`src/rtl/io_pkg.sv`:
```
// Shared types and constants for the switch-input stall block and the MMIO decode that
// drives its read request.
package io_pkg;

   typedef enum logic [1:0] {
      StIdle,
      StWaitRelease,
      StWaitPress,
      StDone
   } io_state_e;

   // 10 ms at 100 MHz, and 5 s at 100 MHz
   localparam int unsigned IO_DEBOUNCE_DEFAULT = 1_000_000;
   localparam int unsigned IO_TIMEOUT_DEFAULT  = 500_000_000;

   // Load from this address is decoded into io_rd_req
   localparam logic [31:0] IO_SW_ADDR = 32'hFFFF_FC70;

endpackage

```
`src/rtl/btn_debounce.sv`:
```
// Two-flop synchroniser plus stability counter for a raw push button, with a one-cycle
// pulse on each accepted rising edge.
module btn_debounce #(
   parameter int unsigned DEBOUNCE_CYCLES = io_pkg::IO_DEBOUNCE_DEFAULT
) (
   input  logic clk,
   input  logic rst_n,
   input  logic btn_raw,
   output logic stable,
   output logic rise_pulse
);

   localparam int unsigned CntW = (DEBOUNCE_CYCLES > 1) ? $clog2(DEBOUNCE_CYCLES) : 1;
   localparam logic [CntW-1:0] CntMax = CntW'(DEBOUNCE_CYCLES - 1);

   logic            sync1_q;
   logic            sync2_q;
   logic            stable_q;
   logic            stable_dly_q;
   logic [CntW-1:0] cnt_q;

   always_ff @(posedge clk) begin
      if (!rst_n) begin
         sync1_q      <= 1'b0;
         sync2_q      <= 1'b0;
         stable_q     <= 1'b0;
         stable_dly_q <= 1'b0;
         cnt_q        <= '0;
      end else begin
         sync1_q      <= btn_raw;
         sync2_q      <= sync1_q;
         stable_dly_q <= stable_q;
         // Any return to the accepted level restarts the count, so short glitches vanish
         if (sync2_q == stable_q) begin
            cnt_q <= '0;
         end else if (cnt_q == CntMax) begin
            stable_q <= sync2_q;
            cnt_q    <= '0;
         end else begin
            cnt_q <= cnt_q + CntW'(1);
         end
      end
   end

   assign stable     = stable_q;
   assign rise_pulse = stable_q & ~stable_dly_q;

endmodule

```
`src/rtl/io_input_stall.sv`:
```
// Stalls the pipeline on a switch-port read until a fresh debounced Enter press, then
// returns the captured switches. Optional wait timeout enabled by IO_STALL_TIMEOUT_EN.
module io_input_stall
   import io_pkg::*;
#(
   parameter int unsigned DEBOUNCE_CYCLES = IO_DEBOUNCE_DEFAULT,
   parameter int unsigned SW_WIDTH        = 16,
   parameter int unsigned TIMEOUT_CYCLES  = IO_TIMEOUT_DEFAULT
) (
   input  logic                clk,
   input  logic                rst_n,
   input  logic                enter_btn,
   input  logic [SW_WIDTH-1:0] sw,
   input  logic                io_rd_req,
   output logic                stall_req_io,
   output logic [31:0]         io_rdata,
   output logic                enter_pulse,
   output logic                io_timeout
);

   if (SW_WIDTH == 0 || SW_WIDTH > 32 || TIMEOUT_CYCLES == 0) begin : g_param_check
      $error("io_input_stall: SW_WIDTH must be 1..32 and TIMEOUT_CYCLES nonzero");
   end

   logic                btn_stable;
   logic                enter_rise;
   logic [SW_WIDTH-1:0] sw_meta_q;
   logic [SW_WIDTH-1:0] sw_sync_q;
   logic [31:0]         sw_ext;
   logic [31:0]         rdata_q;
   io_state_e           state_q;
   logic                waiting;
   logic                go_press;
   logic                capture;
   logic                timeout_hit;
   logic                take_timeout;

   btn_debounce #(
      .DEBOUNCE_CYCLES(DEBOUNCE_CYCLES)
   ) u_enter_db (
      .clk       (clk),
      .rst_n     (rst_n),
      .btn_raw   (enter_btn),
      .stable    (btn_stable),
      .rise_pulse(enter_rise)
   );

   always_ff @(posedge clk) begin
      if (!rst_n) begin
         sw_meta_q <= '0;
         sw_sync_q <= '0;
      end else begin
         sw_meta_q <= sw;
         sw_sync_q <= sw_meta_q;
      end
   end

   always_comb begin
      sw_ext                 = '0;
      sw_ext[SW_WIDTH-1:0]   = sw_sync_q;
   end

   always_comb begin
      waiting      = (state_q == StWaitRelease) || (state_q == StWaitPress);
      go_press     = (state_q == StWaitRelease) && io_rd_req && !btn_stable;
      capture      = (state_q == StWaitPress) && io_rd_req && enter_rise;
      take_timeout = waiting && io_rd_req && timeout_hit && !go_press && !capture;
   end

   always_ff @(posedge clk) begin
      if (!rst_n) begin
         state_q <= StIdle;
         rdata_q <= '0;
      end else begin
         unique case (state_q)
            // A level that is already high must be released first, never taken as a press
            StIdle: begin
               if (io_rd_req) begin
                  state_q <= btn_stable ? StWaitRelease : StWaitPress;
               end
            end
            StWaitRelease, StWaitPress: begin
               if (!io_rd_req) begin
                  state_q <= StIdle;
               end else if (go_press) begin
                  state_q <= StWaitPress;
               end else if (capture) begin
                  rdata_q <= sw_ext;
                  state_q <= StDone;
               end else if (take_timeout) begin
                  rdata_q <= '0;
                  state_q <= StDone;
               end
            end
            StDone:  state_q <= StIdle;
            default: state_q <= StIdle;
         endcase
      end
   end

`ifdef IO_STALL_TIMEOUT_EN
   localparam int unsigned TimeoutW = (TIMEOUT_CYCLES > 1) ? $clog2(TIMEOUT_CYCLES) : 1;
   localparam logic [TimeoutW-1:0] TimeoutMax = TimeoutW'(TIMEOUT_CYCLES - 1);

   logic [TimeoutW-1:0] wait_cnt_q;
   logic                timeout_q;
   logic                wait_enter;

   assign wait_enter  = ((state_q == StIdle) && io_rd_req) || go_press;
   assign timeout_hit = (wait_cnt_q == TimeoutMax);
   assign io_timeout  = timeout_q;

   always_ff @(posedge clk) begin
      if (!rst_n) begin
         wait_cnt_q <= '0;
         timeout_q  <= 1'b0;
      end else begin
         if (wait_enter) begin
            wait_cnt_q <= '0;
         end else if (waiting && !timeout_hit) begin
            wait_cnt_q <= wait_cnt_q + TimeoutW'(1);
         end
         if (capture) begin
            timeout_q <= 1'b0;
         end else if (take_timeout) begin
            timeout_q <= 1'b1;
         end
      end
   end
`else
   assign timeout_hit = 1'b0;
   assign io_timeout  = 1'b0;
`endif

   // Combinational so the stall covers the very first cycle of the read
   assign stall_req_io = rst_n & io_rd_req & (state_q != StDone);
   assign io_rdata     = rdata_q;
   assign enter_pulse  = enter_rise;

endmodule
```
`config.mk`:
```
export PLATFORM = asap7
export DESIGN_NAME = io_input_stall
export DESIGN_NICKNAME = d
export VERILOG_FILES = /design/src/rtl/io_pkg.sv /design/src/rtl/btn_debounce.sv /design/src/rtl/io_input_stall.sv
export SDC_FILE = /design/constraint.sdc
export NUM_CORES = 1
export LEC_CHECK = 0
export BUFFER_PORTS_ARGS = -buffer_cell BUFx2_ASAP7_75t_R
export CORE_ASPECT_RATIO = 0.75
export CORE_MARGIN = 0.5
export CORE_UTILIZATION = 45
export CORNER = BC
export CTS_BUF_LIST = BUFx8_ASAP7_75t_R
export DETAILED_ROUTE_END_ITERATION = 16
export PLACE_DENSITY = 0.7
export SYNTH_ARGS = -nofsm -noshare
export SYNTH_HDL_FRONTEND = slang
export SYNTH_HIERARCHICAL = 1
export SYNTH_MINIMUM_KEEP_SIZE = 0
export SYNTH_SLANG_ARGS = --single-unit
```
`constraint.sdc`:
```
# times in ps, capacitances in fF
create_clock -name clk -period 215 [get_ports clk]
set_input_delay 32.25 -clock clk [delete_from_list [all_inputs] [get_ports clk]]
set_output_delay 32.25 -clock clk [all_outputs]
set_load 3 [all_outputs]
```
==> results.txt <==
----------------------------------------------------
[Clock tree]
  Clock tree from TritonCTS ... done
  Number of buffers on the longest clock path ... 2
  CTS Hold Bufs ... 0
  Worst-path clk slew ... around 14 ps
  Number of levels in the clock H-tree ... 3
  TritonCTS sink count ... 74
  Clk Tree Root Cell ... BUFx8_ASAP7_75t_R
  Worst-skew pair later-pin latency ... ~40 ps
  TritonCTS buffer count ... 9
  Number of gates resized after cts ... 0
  Post-CTS setup buffers ... 0

[Final layout]
  Share of post-route cells with drive strength above 1 ... between 30% and 40%
  Sequential standard cell area ... ~22 um2
  # diodes ... 0
  Final Net Count ... between 300 and 400
  Post-layout instance count excluding filler cells ... slightly below 400
  Area grow syn2layout ... 14.5%
  Multi-input gate area ... between 15 and 20 um2
  Fraction of the core area covered by cells at the end of the flow ... a little over half
  Fillers ... between 400 and 500

[Die]
  Initial standard-cell utilization of the core ... a little under half
  Overall die area ... between 100 and 150 um2
  Height of the die ... 9.27 um
  Count of pins on the block boundary ... 55
  Die X-Extent ... 12.0 um
  # rows ... 30
  Area inside the core boundary ... around 89 um2

[Synth]
  Share of flip-flops with an asynchronous set or reset after synthesis ... 0%
  Library cell occupying the most area in the post-synthesis netlist ... DFFHQNx1_ASAP7_75t_R
  Adder-cell share of the synthesized area ... 0%
  Post-synthesis area per instance ... about 0.15 um2
  Cell Area, Synth ... slightly above 40 um2
  Simple-gate portion of the synthesized area ... between 20% and 30%
  Parity-gate share of the synthesized area counting xor and xnor cells ... under 10%
  Synthesis-stage register bit count ... 74
  Count of distinct cell types in the synthesized netlist ... 26
  Compound-gate portion of the synthesized area ... around 9.6%
  Synth Instances ... between 200 and 300
  Most frequent cell after synthesis ... DFFHQNx1_ASAP7_75t_R
  Leading post-synthesis cells by cell area ... DFFHQNx1_ASAP7_75t_R 53%, AOI211x1_ASAP7_75t_R 6.8%, AND2x2_ASAP7_75t_R 5.8%
  Combinational family with the most area after synthesis ... simple AND/OR/NAND/NOR gates
  Sequential share of the synthesized area ... a little over half
  Most used flip-flop cell after synthesis ... DFFHQNx1_ASAP7_75t_R
  Most common library cells after synthesis ... 74 x DFFHQNx1_ASAP7_75t_R, 27 x AND2x2_ASAP7_75t_R, 27 x BUFx2_ASAP7_75t_R, 25 x INVx1_ASAP7_75t_R, 17 x NOR2x1_ASAP7_75t_R
  Proportion of netlist area held by the largest area contributor ... between 50 and 60%
  Number of warnings reported in the yosys synthesis log ... 33

[Setup path]
  Slowest CP cell ... OR5x1_ASAP7_75t_R
  Crit start category ... flop
  Cells along the critical path ... OR5x1 > OR4x1 > OR5x1 > XOR2x2 > AND2x2
  Path type of the worst setup path ... reg -> reg
  Cell repeated most along the worst path ... OR5x1_ASAP7_75t_R
  Endpoint class of the critical path ... flop
  Largest fanout of any net on the critical path ... 4
  Data arrival time at the worst-slack endpoint ... approximately 240 ps
  CP peak stage delay ... between 40 and 50 ps
  Cell class contributing the biggest share of worst-path delay ... simple AND/OR/NAND/NOR gates
  WP buf/inv ... 0
  WP data required ... around 250 ps

[Timing]
  Relative slew slack ... between 70 and 80%
  Post-route clock skew ... between 2 and 3 ps
  Setup WS post-layout ... 6.47 ps
  Slew @ Worst Pin ... 73.2 ps
  RSZ-0062 raised after global routing ... no
  Highest attainable clock frequency ... approximately 4800 MHz
  Final critical delay including setup and external delays ... 209 ps
  Final slew viol count ... 0
  Number of setup violations in the final report ... 0
  Final worst-path cycle share ... just under 100%
  Final Hold Fails ... 0

[Detailed routing]
  Total vias in the final route ... roughly 2,300
  Routed WL per cell ... ~1.4 um
  Antenna Violating Nets Remaining ... 0
  Initial drt markers ... 49
  Post-detailed-route via-to-cell ratio ... 5.87
  Pre-antenna DRT Iters ... 2
  DR DRC count ... 0
  Detailed-route wire length ... 553 um

[Global route]
  Global route overflow ... 0
  Number of global-route vias before repair ... 2,125
  Global-route wire length before repair ... approximately 900 um
  Maximum number of pins on one net before global-route repair ... 24
  Overall routing resource usage ... 6.42%

[Run]
  MaxCap Viol Count ... 0

[Pwr]
  Largest vdd supply drop ... 0.00611 V
  Static leakage ... 27.7 nW
  Total Power Consumption ... ~1000 uW
  Power density over the cells ... between 20,000 and 25,000 mW/mm2

[Placed design]
  Placed wire-length estimate ... slightly above 400 um
  Total instance count after detailed placement ... ~370
  Minimum setup slack after placement ... roughly 1.4 ps
  Global placement routability congestion ... ~0.54
  Port Buffers ... 37

[Run status]
  Outcome ... complete, no violations

[Min path]
  Class of the worst hold path ... in -> reg

----------------------------------------------------
[sequential cells by signal (all words and copies together) (netlist names)]
register / flops
sw_meta_q: 16
u_enter_db/cnt_q: 20
io_rdata: 16
u_enter_db/sync1_q: 1
sw_sync_q: 16
u_enter_db/stable: 1
u_enter_db/stable_dly_q: 1
state_q: 2
u_enter_db/sync2_q: 1
[routing by layer]
layer	track usage (%)	vias up	routed length, um	share of wire [%]
M4	2.79	33	40	7.2
M5	3.14	0	25	4.5
M6	0	0	0	0
M2	16.8	1157	273	49
M3	9.44	98	214	39
M1	-	989	-	-
M7	0	-	0	0
[logic make-up after synthesis]
group,count (synthesis)
AO/OA/AOI/OAI,26
XOR/XNOR,5
buffers and inverters,61
flip-flops,74
other,1
AND/OR/NAND/NOR,111
[report_power, final]
part | switching, mW | total [mW] | internal [mW]
clock | 0.212 | 0.424 | 0.212
sequential | 0.00451 | 0.533 | 0.528
combinational | 0.0257 | 0.0434 | 0.0178
total | 0.242 | 1.00 | 0.758
[placed cells by master, fill, tap and decap left out, types with 14 or more instances in the layout]
master                instances
AND3x1_ASAP7_75t_R           15
AND2x2_ASAP7_75t_R           27
AND5x1_ASAP7_75t_R           16
INVx1_ASAP7_75t_R            25
NOR2x1_ASAP7_75t_R           17
TIELOx1_ASAP7_75t_R          17
AOI211x1_ASAP7_75t_R         16
DFFHQNx1_ASAP7_75t_R         74
BUFx2_ASAP7_75t_R            37
BUFx3_ASAP7_75t_R            14
[final cells by class]
type | count | share of cell area, %
inverter | 27 | 2.57
multi-input combinational | 142 | 32.4
clock inverter | 7 | 1.83
tap | 60 | 3.72
clock buffer | 9 | 3.35
tie | 17 | 1.58
timing repair buffer | 52 | 8.65
sequential | 74 | 45.9
[path summary, 6_finish.rpt]
check	cells after the start	to	slack, ps	startpoint
setup reg to reg	5	u_enter_db/cnt_q[18]	6	u_enter_db/cnt_q[0]
setup / recovery	5	u_enter_db/cnt_q[18]	6	u_enter_db/cnt_q[0]
hold / removal	2	u_enter_db/sync1_q	3	enter_btn
hold reg to reg	1	sw_sync_q[9]	32	sw_meta_q[9]
[stage by stage]
stage,area [um2],hold slack (ps),TNS (ps)
2_1_floorplan,41.8,31.7,-32.5
3_3_place_gp,44.5,33.2,0
3_5_place_dp,44.5,33.2,0
4_1_cts,46.9,1.87,0
5_1_grt,47.0,1.47,0
6_report,47.0,2.97,0
Note: power is estimated with default switching activity, not from simulation.
